$ cat src/rtl/reg_file_pkg.sv
// Shared constants and helpers for the forwarding register file.
// Default sizes, the hardwired-zero register index and address-width derivation.
package reg_file_pkg;

    localparam int DEF_DATA_W   = 16;
    localparam int DEF_NUM_REGS = 8;
    localparam int DEF_NUM_RD   = 2;
    localparam int REG_ZERO     = 0;

    // A single-register file still needs a 1-bit address bus.
    function automatic int addr_w_f(input int num_regs);
        return (num_regs <= 2) ? 1 : $clog2(num_regs);
    endfunction

endpackage

$ cat src/rtl/reg_fwd_mux.sv
// Priority forwarding mux for one register address:
// zero/out-of-range, then same-cycle write, then buffered write, then array.
module reg_fwd_mux
    import reg_file_pkg::*;
#(
    parameter int DATA_W   = DEF_DATA_W,
    parameter int NUM_REGS = DEF_NUM_REGS,
    parameter int ADDR_W   = addr_w_f(NUM_REGS)
) (
    input  logic [ADDR_W-1:0] addr,
    input  logic              cur_en,
    input  logic [ADDR_W-1:0] cur_addr,
    input  logic [DATA_W-1:0] cur_data,
    input  logic              buf_valid,
    input  logic [ADDR_W-1:0] buf_addr,
    input  logic [DATA_W-1:0] buf_data,
    input  logic [DATA_W-1:0] arr_data,
    output logic [DATA_W-1:0] rd_data
);

    logic addr_zero;

    // Out-of-range addresses must never expose array contents (or X).
    assign addr_zero = (addr == ADDR_W'(REG_ZERO)) || (32'(addr) >= NUM_REGS);

    always_comb begin
        rd_data = '0;
        if (addr_zero) begin
            rd_data = '0;
        end else if (cur_en && (cur_addr == addr)) begin
            rd_data = cur_data;
        end else if (buf_valid && (buf_addr == addr)) begin
            rd_data = buf_data;
        end else begin
            rd_data = arr_data;
        end
    end

endmodule

$ cat src/rtl/reg_file_fwd.sv
// General-purpose register file with a one-entry write-back buffer and full
// read forwarding on every read port and on the architected-state view.
//
// state    | meaning
// ---------+-----------------------------------------------
// ST_EMPTY | no buffered write; wr_ready=1
// ST_FULL  | buffer holds an uncommitted write (wb_busy=1)
module reg_file_fwd
    import reg_file_pkg::*;
#(
    parameter int DATA_W   = DEF_DATA_W,
    parameter int NUM_REGS = DEF_NUM_REGS,
    parameter int NUM_RD   = DEF_NUM_RD,
    parameter int ADDR_W   = addr_w_f(NUM_REGS)
) (
    input  logic                       clk,
    input  logic                       rst,
    input  logic                       wr_en,
    input  logic [ADDR_W-1:0]          wr_addr,
    input  logic [DATA_W-1:0]          wr_data,
    output logic                       wr_ready,
    input  logic                       wb_hold,
    output logic                       wb_busy,
    input  logic [NUM_RD*ADDR_W-1:0]   rd_addr,
    output logic [NUM_RD*DATA_W-1:0]   rd_data,
    output logic [NUM_REGS*DATA_W-1:0] regs_view
);

    localparam logic [0:0] ST_EMPTY = 1'b0;
    localparam logic [0:0] ST_FULL  = 1'b1;

    logic [0:0]        state_q, state_d;
    logic [ADDR_W-1:0] wb_addr_q, wb_addr_d;
    logic [DATA_W-1:0] wb_data_q, wb_data_d;
    logic [DATA_W-1:0] arr_q [NUM_REGS];
    logic [DATA_W-1:0] arr_d [NUM_REGS];

    logic wb_valid;
    logic addr_ok;
    logic acc;
    logic commit;

    assign wb_valid = (state_q == ST_FULL);
    assign wr_ready = !wb_valid || !wb_hold;
    assign wb_busy  = wb_valid;

    // r0 and out-of-range writes handshake normally but are dropped.
    assign addr_ok = (wr_addr != ADDR_W'(REG_ZERO)) && (32'(wr_addr) < NUM_REGS);
    assign acc     = wr_en && wr_ready && addr_ok;
    assign commit  = wb_valid && !wb_hold;

    always_comb begin
        arr_d     = arr_q;
        state_d   = state_q;
        wb_addr_d = wb_addr_q;
        wb_data_d = wb_data_q;

        // Commit sees the old buffer; a same-address accept only refreshes the buffer.
        if (commit) begin
            arr_d[wb_addr_q] = wb_data_q;
        end

        case (state_q)
            ST_EMPTY: if (acc) state_d = ST_FULL;
            ST_FULL:  if (!acc && commit) state_d = ST_EMPTY;
            default:  state_d = ST_EMPTY;
        endcase

        if (acc) begin
            wb_addr_d = wr_addr;
            wb_data_d = wr_data;
        end
    end

    always_ff @(posedge clk or posedge rst) begin
        if (rst) begin
            state_q   <= ST_EMPTY;
            wb_addr_q <= '0;
            wb_data_q <= '0;
            arr_q     <= '{default: '0};
        end else begin
            state_q   <= state_d;
            wb_addr_q <= wb_addr_d;
            wb_data_q <= wb_data_d;
            arr_q     <= arr_d;
        end
    end

    for (genvar p = 0; p < NUM_RD; p++) begin : g_rd
        logic [ADDR_W-1:0] rd_a;
        assign rd_a = rd_addr[p*ADDR_W +: ADDR_W];

        reg_fwd_mux #(
            .DATA_W   (DATA_W),
            .NUM_REGS (NUM_REGS),
            .ADDR_W   (ADDR_W)
        ) u_mux (
            .addr      (rd_a),
            .cur_en    (acc),
            .cur_addr  (wr_addr),
            .cur_data  (wr_data),
            .buf_valid (wb_valid),
            .buf_addr  (wb_addr_q),
            .buf_data  (wb_data_q),
            .arr_data  (arr_q[rd_a]),
            .rd_data   (rd_data[p*DATA_W +: DATA_W])
        );
    end

    for (genvar r = 0; r < NUM_REGS; r++) begin : g_view
        reg_fwd_mux #(
            .DATA_W   (DATA_W),
            .NUM_REGS (NUM_REGS),
            .ADDR_W   (ADDR_W)
        ) u_mux (
            .addr      (ADDR_W'(r)),
            .cur_en    (acc),
            .cur_addr  (wr_addr),
            .cur_data  (wr_data),
            .buf_valid (wb_valid),
            .buf_addr  (wb_addr_q),
            .buf_data  (wb_data_q),
            .arr_data  (arr_q[r]),
            .rd_data   (regs_view[r*DATA_W +: DATA_W])
        );
    end

endmodule
$ cat config.mk
export PLATFORM = ihp-sg13g2
export DESIGN_NAME = reg_file_fwd
export DESIGN_NICKNAME = d
export VERILOG_FILES = /design/src/rtl/reg_file_pkg.sv /design/src/rtl/reg_fwd_mux.sv /design/src/rtl/reg_file_fwd.sv
export SDC_FILE = /design/constraint.sdc
export NUM_CORES = 1
export LEC_CHECK = 0
export ABC_AREA = 1
export ABC_CLOCK_PERIOD_IN_PS = 3000
export BUFFER_PORTS_ARGS = -buffer_cell sg13g2_buf_2
export CAP_MARGIN = 25
export CORE_MARGIN = 22
export CORE_UTILIZATION = 50
export CTS_CLUSTER_DIAMETER = 40
export DETAILED_ROUTE_END_ITERATION = 12
export PLACE_DENSITY_LB_ADDON = 0.3
export RECOVER_POWER = 100
export SLEW_MARGIN = 20
export SYNTH_ARGS = -nofsm -noshare
export SYNTH_HDL_FRONTEND = slang
export SYNTH_SLANG_ARGS = --single-unit
$ cat constraint.sdc
create_clock -name clk -period 3 [get_ports clk]
set_input_delay 0.3 -clock clk [delete_from_list [all_inputs] [get_ports clk]]
set_output_delay 0.3 -clock clk [all_outputs]
set_load 0.02 [all_outputs]
# After elaboration in Yosys (flattened, before gate mapping)
# Index checks and enable logic that the tools add are counted.
# word_totals
wordCells	99
in_bits	29
ff_bits	148
out_inout_bits	162
# classes
bitwise	4
reduce_logical	30
n_mux	32
n_eq_ne	18
order_cmp	4
# op_table
op	count
two-way mux 16 bit	25
bitwise mux 128 bit	1
binary-select mux 16 bit (select 3 bit)	2
demux 16 bit (select 3 bit)	1
equality test 3 bit (second input constant)	8
logical AND 1 bit	23
equality test 3 x 2 -> 1 bit (second input constant)	4
equality test 3 bit	4
greater-or-equal comparator 4 bit (second input constant)	3
NOT 3 -> 4 bit	3
equality test 3 x 1 -> 1 bit (second input constant)	2
zero test 3 bit	2
less-than comparator 4 x 1 -> 1 bit (second input constant)	1
zero test 1 bit	3
nonzero test 3 bit	1
two-way mux 1 bit	2
one-hot mux 1 bit (2 select lines)	1
logical OR 1 bit	1
NOT 1 bit	1

# Logic depth before layout (Yosys ltp)
# Gate-level depths: netlist of run 1.
# depth
depth_word	8
ltp_mapped	12
depth_no_buf	8

# By module
# From an unflattened synthesis of run 1, not the netlist that was laid out.
# unflattened
hier_cells	2651
hier_area_um2	28567.7
# by_module_without_submodules
module	instances	area_per_inst_um2	cells_each	seq_area_each_um2
reg_file_fwd	1	16110.1	1261	7250.3
reg_fwd_mux (g_rd[1].u_mux ...)	9	1242.9	139	0.0
reg_fwd_mux (g_rd[0].u_mux)	1	1271.9	139	0.0

# Least setup slack after synthesis of run 1
# No wires, ideal clock.
# synth_path
path_kind	input-to-output
startpoint	in wr_addr[2]
endpoint	out regs_view[100]
arrival_time_ps	1154
path_slack_ps	1546
cell_stages	11
required_time_ps	2700
cell_sequence	buf_8 -> inv_2 -> nand3_1 -> nand3_1 -> buf_4 -> inv_8 -> nand2_2 -> nor2_2 -> buf_8 -> buf_16 -> o21ai_1
# synth_via
elab_chain_len	4
word_cells_on_any_way	5
# synth_rtl
element	line_no	text
from (decl)	reg_file_fwd.sv:19	input logic [ADDR_W-1:0] wr_addr,
nonzero test 3 bit	reg_file_fwd.sv:48	assign addr_ok = (wr_addr != ADDR_W'(REG_ZERO)) && (32'(wr_addr) < NUM_REGS);
logical AND 1 bit	reg_file_fwd.sv:49	assign acc = wr_en && wr_ready && addr_ok;
logical AND 1 bit *	reg_fwd_mux.sv:30	end else if (cur_en && (cur_addr == addr)) begin
two-way mux 16 bit *	reg_fwd_mux.sv:30	
to (decl)	reg_file_fwd.sv:26	output logic [NUM_REGS*DATA_W-1:0] regs_view
# Mark *: on every way between the ends. The rest lies on a longest branch, timed or not.

# Worst setup path after layout of run 1
# layout_path
startpoint	reg state_q (netlist: wb_busy)
endpoint	out regs_view[106]
# layout_via
elab_chain_len	6
word_cells_on_any_way	8
# layout_rtl
element	line_no	text
from (decl)	reg_file_fwd.sv:32	logic [0:0] state_q, state_d;
from (signal assigned)	reg_file_fwd.sv:82	state_q <= state_d;
zero test 1 bit	reg_file_fwd.sv:44	assign wr_ready = !wb_valid || !wb_hold;
logical OR 1 bit	reg_file_fwd.sv:44	
logical AND 1 bit (2 in series)	reg_file_fwd.sv:49	
logical AND 1 bit	reg_fwd_mux.sv:30	
two-way mux 16 bit *	reg_fwd_mux.sv:30	
# Marks and branches as above.

==> metrics.txt, run 1 <==
Max VDD drop 0.0149 V; Core Area ~0.047 mm2; total wire length approximately 70000 um; Initial Utilization 51.1%; TNS Setup 0 ps; crit-path leading delay family simple AND/OR/NAND/NOR gates; clock sink count 148; worst-path fanout max 8; IO Port Bufs 174; clock root cell buf_8; IO Count approximately 190; drt pass-1 iters 5; nature of the critical path endpoint output pin; CTS tree done; Synth area leaders dfrbpq_1 30%, nand2_1 19%, o21ai_1 13%, nand3_1 7.5%, buf_16 3.9%; pins over their fanout limit 1; Final Hold Viols 0; final max-slew violation count 0; max-cap viol count 0; Seq/Total Area, Yosys 30.0%; Worst EP arrival 2250 ps; row cnt 57; tap cells 0; die area 0.0696 mm2; # diodes 0; Period minus WS final between 2000 and 3000 ps; Critical Path Slowest Stage Cell nor2_1; # resized after CTS 0; overall routing resource usage roughly an eighth; Metal4 routed WL 6830 um; Synth Warn # 1; post-DR vias/cell 6.46; first-pass GRT wire length 102000 um; commonest non-fill, non-tap cells in the layout 629 x nand2_1, 380 x buf_1, 354 x o21ai_1; Fin Clk Skew 10.1 ps; critical-path cell list nand2_1, nand3_1, inv_8, nand2_1, nor2_1, buf_1, nand2_2, o21ai_1, buf_1; register-to-register setup slack 1000 ps; H-tree depth 5; Core Util, Final between 50% and 60%; DP Wirelength 57400 um; Slew headroom between 70 and 80%; setup repair bufs after CTS 0; Metal3 routed WL 29100 um; Num CTS Buffers a little under 50; Synth cell types 25; leading area contributor after synthesis dfrbpq_1; largest net degree at the start of global routing 17; fraction of layout cells with a size suffix above 1 7.36%; First DRT Iteration DRCs 1106; power per cell area just under 400 mW/mm2; Final Cycle Share 85.1%; Least-Margin Pin Slew 717 ps; Final #Nets 2315; GRT overflow 0; WP buf/inv 3; DRC viols 0; status finished, violations left; most common cell after layout, fill and taps aside nand2_1; CP peak stage delay 460 ps; RePlAce Congestion 0.588; Max clock buf depth 3; count of final setup violators 0; top cell type's share of synthesized area 30.0%; Post-DRT Antenna Nets 0; flops & latches, synth 148; Max Fclk 0.392 GHz; Syn Inst Count 2040; Clock transition at path regs 30 ps; LEAKAGE 1460 nW; unrepaired setup endpoints after global routing no; tightest hold margin 112 ps; Area growth, synth to finish 4.71%; cell area after synthesis ~0.024 mm2; Worst-Skew Late Latency 380 ps; Worst setup SP type flip-flop; worst hold-check path type in -> reg; critical path class reg -> out; antenna violations before repair 0; Vias 14821; CP required 2700 ps; failing checks fanout limit; Hold Buf Count CTS 0; wire length on Metal2 around 34000 um; die height 264 um; Syn Area/Cell 11.9 um2; die width between 200 and 300 um; vias in the first global route 13698; Routed WL per cell 30.4 um
[registers in the layout, summed over array words and instances (netlist names)]
| name | cells |
|---|---|
| arr_q | 128 |
| wb_addr_q | 3 |
| wb_busy | 1 |
| wb_data_q | 16 |
[per-stage QoR]
step / cells / setup WS (ps) / total power, mW / instance area [um2]
2_1_floorplan: 2055 / 1200 / 6.42 / 24300
3_3_place_gp: 2235 / 885 / 7.74 / 24000
3_5_place_dp: 2235 / 865 / 7.80 / 24000
4_1_cts: 2296 / 532 / 10.2 / 25600
5_1_grt: 2296 / 269 / 10.5 / 25300
6_report: 2296 / 448 / 10.0 / 25300
[synthesized netlist by cell type]
cell type / count
nor3_1: 21
nor2b_1: 32
inv_2: 7
xor2_1: 2
buf_8: 38
inv_1: 166
nor2_1: 112
buf_4: 47
inv_8: 1
nand2_2: 63
o21ai_1: 354
nand2b_1: 5
nor2_2: 5
a21oi_2: 14
nand4_1: 1
a21oi_1: 36
nand2_1: 627
xnor2_1: 7
dfrbpq_1: 148
buf_1: 63
tielo: 1
nand3_1: 200
buf_2: 67
buf_16: 21
inv_4: 2
[final cells by class]
class	instances	area [um2]
clock inverters	12	65.3
repair buffers	416	3080
multi-input cells	1479	12300
flip-flops and latches	148	7250
fillers	2993	21900
tie cells	16	116
inverters	176	992
clock buffers	49	1500
[power breakdown]
part           switching (mW)  internal, mW  total (mW)
registers               0.404          3.76        4.17
clock network           0.761          1.59        2.36
logic                    2.44          1.09        3.52
total                    3.60          6.44        10.0
[cell families (layout without fill, tap and decap cells)]
| logic type | after synthesis | in the layout | share of synthesized area (%) |
|---|---|---|---|
| other | 1 | 16 | 0.0300 |
| buffers and inverters | 412 | 653 | 19.0 |
| XOR/XNOR | 9 | 9 | 0.540 |
| flip-flops | 148 | 148 | 30.0 |
| AO/OA/AOI/OAI | 404 | 404 | 15.5 |
| AND/OR/NAND/NOR | 1066 | 1066 | 35.0 |
[tightest hold or removal path: cells and delay by family]
kind,cells,cell delay (ps)
AND/OR/NAND/NOR,2,90
buffers and inverters,1,60
[path summary, 6_finish.rpt]
check	to	cells after the start	from
worst min register to register	arr_q[101]	2	arr_q[101]
worst min-delay path	wb_busy	3	wr_en
min in group asynchronous	arr_q[83]	2	rst
worst max-delay path	regs_view[106]	9	wb_busy
worst max register to register	arr_q[108]	7	wb_addr_q[0]
max in group asynchronous	arr_q[63]	6	rst
[routing by layer]
metal | vias up | global-route usage, % | part of all wire, %
Metal1 | 7026 | - | -
Metal2 | 6969 | 32.4 | 48
Metal3 | 804 | 19.1 | 42
Metal4 | 22 | 1.63 | 9.8
Metal5 | - | 0 | 0.24
(Power assumes the default switching activity.)
==> inputs of run 2 (changes only) <==
--- a/config.mk
+++ b/config.mk
@@ -10,11 +10,10 @@
 export BUFFER_PORTS_ARGS = -buffer_cell sg13g2_buf_2
 export CAP_MARGIN = 25
 export CORE_MARGIN = 22
-export CORE_UTILIZATION = 50
+export CORE_UTILIZATION = 40
 export CTS_CLUSTER_DIAMETER = 40
 export DETAILED_ROUTE_END_ITERATION = 12
 export PLACE_DENSITY_LB_ADDON = 0.3
-export RECOVER_POWER = 100
 export SLEW_MARGIN = 20
 export SYNTH_ARGS = -nofsm -noshare
 export SYNTH_HDL_FRONTEND = slang
==> metrics.txt, run 2 (synthesis gave the netlist of run 1 again) <==
first-pass GRT wire length 106000 um (was 102000 um); clock sink count 148 (unchanged); Num CTS Buffers 49 (unchanged); crit-path leading delay family simple AND/OR/NAND/NOR gates (unchanged); most common cell after layout, fill and taps aside nand2_1 (unchanged); fill cell count 3942 (was 2993); RePlAce Congestion 0.590 (was 0.588); vias in the first global route 13599 (was 13698); Hold Buf Count CTS 0 (unchanged); register-to-register setup slack 1030 ps (was 1000 ps); CP endpoint regs_view[103] (was regs_view[106]); nature of the critical path endpoint output pin (unchanged); largest net degree at the start of global routing 17 (unchanged); unrepaired setup endpoints after global routing no (unchanged); drt pass-1 iters 5 (unchanged); # resized after CTS 0 (unchanged); # diodes 0 (unchanged); CP required 2700 ps (about the same); final max-slew violation count 0 (unchanged); LEAKAGE 2210 nW (was 1460 nW); fraction of layout cells with a size suffix above 1 14.1% (was 7.36%); Worst-Skew Late Latency 390 ps (was 380 ps); Max Fclk 0.412 GHz (was 0.392 GHz); failing checks fanout limit (unchanged); antenna violations before repair 0 (unchanged); RR Endpoint arr_q[37] (was arr_q[108]); die height 290 um (was 264 um); Top reg by flops arr_q (unchanged); H-tree depth 5 (unchanged); Final Hold Viols 0 (unchanged); commonest non-fill, non-tap cells in the layout 627 x nand2_1, 354 x o21ai_1, 229 x buf_1 (was 629 x nand2_1, 380 x buf_1, 354 x o21ai_1); worst hold-check path type in -> reg (unchanged); CP Depth 7 (was 9); power per cell area 401 mW/mm2 (was 397 mW/mm2); critical path class reg -> out (unchanged); Vias 14867 (was 14821); Clock transition at path regs 30 ps (about the same); hold_sp wr_en (unchanged); overall routing resource usage 11.2% (was 12.9%); Period minus WS final 2420 ps (was 2550 ps); Final #Nets 2310 (was 2315); tap cells 0 (unchanged); Slew headroom 73.3% (was 71.4%); IO Count 191 (unchanged); Post-DRT Antenna Nets 0 (unchanged); WP buf/inv 3 (unchanged); DP Wirelength 61100 um (was 57400 um); Worst EP arrival 2120 ps (was 2250 ps); Least-Margin Pin Slew 670 ps (was 717 ps); status finished, violations left (unchanged); total power 10.3 mW (was 10.0 mW); Core Util, Final 43.0% (was 53.6%); Worst R2R Start wb_addr_q[2] (was wb_addr_q[0]); Worst setup SP type flip-flop (unchanged); Initial Utilization 40.7% (was 51.1%); post-DR vias/cell 6.49 (was 6.46); GRT overflow 0 (unchanged); count of final setup violators 0 (unchanged); setup repair bufs after CTS 0 (unchanged); Critical Path Slowest Stage Cell nor3_1 (was nor2_1); Max clock buf depth 3 (unchanged); Core Area 0.0595 mm2 (was 0.0473 mm2); row cnt 64 (was 57); TNS Setup 0 ps (unchanged); Area growth, synth to finish 5.86% (was 4.71%); critical-path cell list nand2_1, nor3_1, buf_1, buf_1, o21ai_1, o21ai_1, buf_2 (was nand2_1, nand3_1, inv_8, nand2_1, nor2_1, buf_1, nand2_2, o21ai_1, buf_1); Worst Setup SP wb_addr_q[2] (was wb_busy); Fin Clk Skew 23.9 ps (was 10.1 ps); IO Port Bufs 174 (unchanged); max reg flops 128 (unchanged); Routed WL per cell 32.2 um (was 30.4 um); DRC viols 0 (unchanged); First DRT Iteration DRCs 1426 (was 1106); total wire length 73900 um (was 69700 um); CTS tree done (unchanged); max-cap viol count 0 (unchanged); R2R cell count 6 (was 7); Max VDD drop 0.00869 V (was 0.0149 V); Final Cycle Share 80.8% (was 85.1%); top flop regs arr_q: 128 flops, wb_data_q: 16 flops, wb_addr_q: 3 flops (unchanged); clock root cell buf_8 (unchanged); die area 0.0840 mm2 (was 0.0696 mm2); pins over their fanout limit 1 (unchanged); worst-path fanout max 7 (was 8); die width 290 um (was 264 um); CP peak stage delay 510 ps (was 460 ps)
## run 2: stage by stage
stage | instance area, um2 | hold slack [ps] | worst slack [ps] | cells
global placement | 24000 | 279 | 862 | 2230
detailed placement | 24000 | 282 | 844 | 2230
CTS | 25600 | 68.8 | 578 | 2291
global route | 25600 | 75.1 | 378 | 2291
finish | 25600 | 109 | 575 | 2291
floorplan | 24300 | 267 | 1200 | 2055
## run 2: layout make-up
type                            count  area [um2]  share of cell area [%]
Clock buffer                       49        1500                    5.88
Clock inverter                     12        65.3                   0.255
Inverter                          176         996                    3.89
Multi-Input combinational cell   1479       12300                    48.2
Sequential cell                   148        7250                    28.3
Tie cell                           16         116                   0.454
Timing Repair Buffer              411        3330                    13.0
## run 2: per-layer routing
metal   routed length (um)  GRT usage (%)  part of all wire (%)  vias to the layer above
Metal5                 136              0                  0.18                        -
Metal4                6210          0.798                   8.4                       18
Metal3               30400           16.4                    41                      761
Metal2               37200           29.0                    50                     7076
Metal1                   -              -                     -                     7012
## run 2: worst min-delay path by stage
stage	endpoint	cells after the start	slack [ps]
floorplan	arr_q[62]	2	270
global placement	arr_q[107]	2	280
detailed placement	arr_q[117]	2	280
CTS	wb_busy	3	70
global route	wb_addr_q[0]	3	80
finish	wb_busy	3	110
## run 2: worst register-to-register path, stage by stage (launching register included)
cell and delay (ps):
dfrbpq_1 280, inv_1 150, nor3_1 560, nand2_1 340
buf_1 220, buf_1 180, o21ai_1 110
## run 2: report_power, final
part           switching, mW  internal, mW  total (mW)
Combinational           2.49          1.23        3.72
Clock                  0.775          1.59        2.37
Sequential             0.405          3.76        4.17
==> inputs of run 3 (changes only) <==
--- a/config.mk
+++ b/config.mk
@@ -5,8 +5,8 @@
 export SDC_FILE = /design/constraint.sdc
 export NUM_CORES = 1
 export LEC_CHECK = 0
-export ABC_AREA = 1
-export ABC_CLOCK_PERIOD_IN_PS = 3000
+export ABC_AREA = 0
+export ABC_CLOCK_PERIOD_IN_PS = 2400
 export BUFFER_PORTS_ARGS = -buffer_cell sg13g2_buf_2
 export CAP_MARGIN = 25
 export CORE_MARGIN = 22
==> constraint.sdc (replaced) <==
create_clock -name clk -period 2.4 [get_ports clk]
set_input_delay 0.24 -clock clk [delete_from_list [all_inputs] [get_ports clk]]
set_output_delay 0.24 -clock clk [all_outputs]
set_load 0.02 [all_outputs]
==> metrics.txt, run 3 <==
die height 271 um (was 290 um); unrepaired setup endpoints after global routing no (unchanged); die area 0.0732 mm2 (was 0.0840 mm2); H-tree depth 5 (unchanged); worst-path fanout max 8 (was 7); fraction of layout cells with a size suffix above 1 19.6% (was 14.1%); tightest hold margin 72.6 ps (was 109 ps); First DRT Iteration DRCs 552 (was 1426); clock sink count 148 (unchanged); largest family of logic cells by synthesized area multiplexers (was simple AND/OR/NAND/NOR gates); Top reg by flops arr_q (unchanged); Synth cell types 32 (was 25); post-synthesis mux area share 36.6% (was 0%); Syn Inst Count 1137 (was 2040); most common cell after layout, fill and taps aside mux2_1 (was nand2_1); most common cell in the synthesized netlist mux2_1 (was nand2_1); Routed WL per cell 41.0 um (was 32.2 um); Max VDD drop 0.00504 V (was 0.00869 V); Synth area leaders dfrbpq_1 35%, mux2_1 29%, mux4_1 7.4%, nor2_1 3.1%, buf_1 3.0% (was dfrbpq_1 30%, nand2_1 19%, o21ai_1 13%, nand3_1 7.5%, buf_16 3.9%); Post-DRT Antenna Nets 0 (unchanged); RePlAce Congestion 0.555 (was 0.590); failing checks fanout limit (unchanged); pins over their fanout limit 1 (unchanged); power per cell area 561 mW/mm2 (was 401 mW/mm2); largest net degree at the start of global routing 17 (unchanged); Slew headroom 78.9% (was 73.3%); DP Wirelength 45500 um (was 61100 um); vias in the first global route 10064 (was 13599); Syn Area/Cell 18.1 um2 (was 11.9 um2); overall routing resource usage 10.2% (was 11.2%); top flop regs arr_q: 128 flops, wb_data_q: 16 flops, wb_addr_q: 3 flops (unchanged); clock root cell buf_8 (unchanged); Initial Utilization 40.7% (about the same); top cell type's share of synthesized area 35.3% (was 30.0%); Metal4 routed WL 2080 um (was 6210 um); Metal3 routed WL 27400 um (was 30400 um); Final #Nets 1443 (was 2310); Num CTS Buffers 49 (unchanged); Placement Cell Area 0.0221 mm2 (was 0.0240 mm2); die width 271 um (was 290 um); Fin Clk Skew 6.73 ps (was 23.9 ps); final max-slew violation count 0 (unchanged); finished layout cell area 0.0238 mm2 (was 0.0256 mm2); leading area contributor after synthesis dfrbpq_1 (unchanged); status finished, violations left (unchanged); max-cap viol count 0 (unchanged); CP required 2160 ps (was 2700 ps); total wire length 58400 um (was 73900 um); Period minus WS final 2260 ps; flops & latches, synth 148 (unchanged); nature of the critical path endpoint output pin (unchanged); wire length on Metal2 28900 um (was 37200 um); top cells by count, synth 330 x mux2_1, 148 x dfrbpq_1, 88 x nor2_1 (was 627 x nand2_1, 354 x o21ai_1, 200 x nand3_1); post-DR vias/cell 6.88 (was 6.49); Max clock buf depth 3 (unchanged); Area growth, synth to finish 15.8% (was 5.86%); max reg flops 128 (unchanged); antenna violations before repair 0 (unchanged); tap cells 0 (unchanged); Worst-Skew Late Latency 370 ps (was 390 ps); IO Count 191 (unchanged); Final Cycle Share 94.4%; Final Hold Viols 0 (unchanged); GRT overflow 0 (unchanged); fill cell count 2969 (was 3942); CTS tree done (unchanged); Core Util, Final 47.2% (was 43.0%); Synth Warn # 1 (unchanged); IO Port Bufs 174 (unchanged); cell area after synthesis 0.0205 mm2 (was 0.0242 mm2); Primary FF master, synth dfrbpq_1 (unchanged); Seq/Total Area, Yosys 35.3% (was 30.0%); first-pass GRT wire length 82900 um (was 106000 um); Least-Margin Pin Slew 529 ps (was 670 ps); Max Fclk around 0.44 GHz; worst hold-check path type in -> reg (unchanged); total power 13.3 mW (was 10.3 mW); critical path class reg -> out (unchanged); Worst EP arrival 2020 ps (was 2120 ps); post-synthesis xor/xnor area fraction 0.848% (was 0.540%); simple-gate portion of the synthesized area 11.6% (was 35.0%); row cnt 59 (was 64); # diodes 0 (unchanged); Compound-Gate Fraction of Synth Area 7.65% (was 15.5%); Clock transition at path regs 30 ps (about the same); LEAKAGE 1820 nW (was 2210 nW); DRC viols 0 (unchanged); Worst setup SP type flip-flop (unchanged); Core Area 0.0504 mm2 (was 0.0595 mm2); drt pass-1 iters 4 (was 5); TNS Setup 0 ps (unchanged); Hold Buf Count CTS 0 (unchanged); Vias 9792 (was 14867); count of final setup violators 0 (unchanged); commonest non-fill, non-tap cells in the layout 330 x mux2_1, 195 x buf_2, 176 x buf_1 (was 627 x nand2_1, 354 x o21ai_1, 229 x buf_1)
==> run 3: metrics by stage <==
step | instances | setup WS (ps)
after global routing | 1424 | 12.4
final | 1424 | 135
after CTS | 1417 | 36.9
after detailed placement | 1356 | 326
after global placement | 1356 | 383
after floorplan | 1152 | 665
==> run 3: final cells by class <==
class,count,area (um2),area share (%)
clock inverter,12,65.3,0.275
sequential,148,7250,30.5
inverter,10,56.2,0.237
multi-input combinational,811,11600,48.9
tie,16,116,0.488
timing repair buffer,378,3150,13.2
clock buffer,49,1500,6.33
==> run 3: kinds of logic after synthesis <==
| family | Yosys count |
|---|---|
| xor+xnor | 12 |
| flops | 148 |
| compound gates | 152 |
| mux | 370 |
| other cells | 1 |
| buf+inv | 177 |
| simple gates | 277 |
==> run 3: routing by layer <==
layer	global-route usage (%)	part of all wire, %
Metal5	0	0.026
Metal4	0.426	3.6
Metal3	17.0	47
Metal2	24.2	50
==> run 3: timing repair <==
action / CTS / global route
endpoints found under the setup margin: 2 / 31
resized for setup: 1 / 3
pin swaps: 0 / 4
setup buffers: 0 / 7
==> run 3: where the power goes <==
part	switching (mW)	total, mW	internal, mW
registers	0.789	5.59	4.80
clock network	0.925	2.92	1.99
logic	2.32	4.84	2.52
total	4.04	13.3	9.31
==> run 3: worst paths after layout <==
check	startpoint	endpoint	slack, ps	cells past startpoint
worst max-delay path	wb_addr_q[1]	rd_data[20]	140	8
worst min-delay path	wr_en	wb_busy	70	3
worst max register to register	wb_addr_q[1]	arr_q[29]	700	6
worst min register to register	wb_data_q[4]	wb_data_q[4]	320	2
max in group asynchronous	rst	arr_q[8]	1440	5
min in group asynchronous	rst	wb_data_q[4]	180	2
==> run 3: critical path, stage by stage (launching register included) <==
cell,delay [ps]
dfrbpq_1,230
buf_1,160
xnor2_1,120
and4_2,310
buf_2,150
buf_1,210
a21oi_1,110
a221oi_1,200
buf_2,150
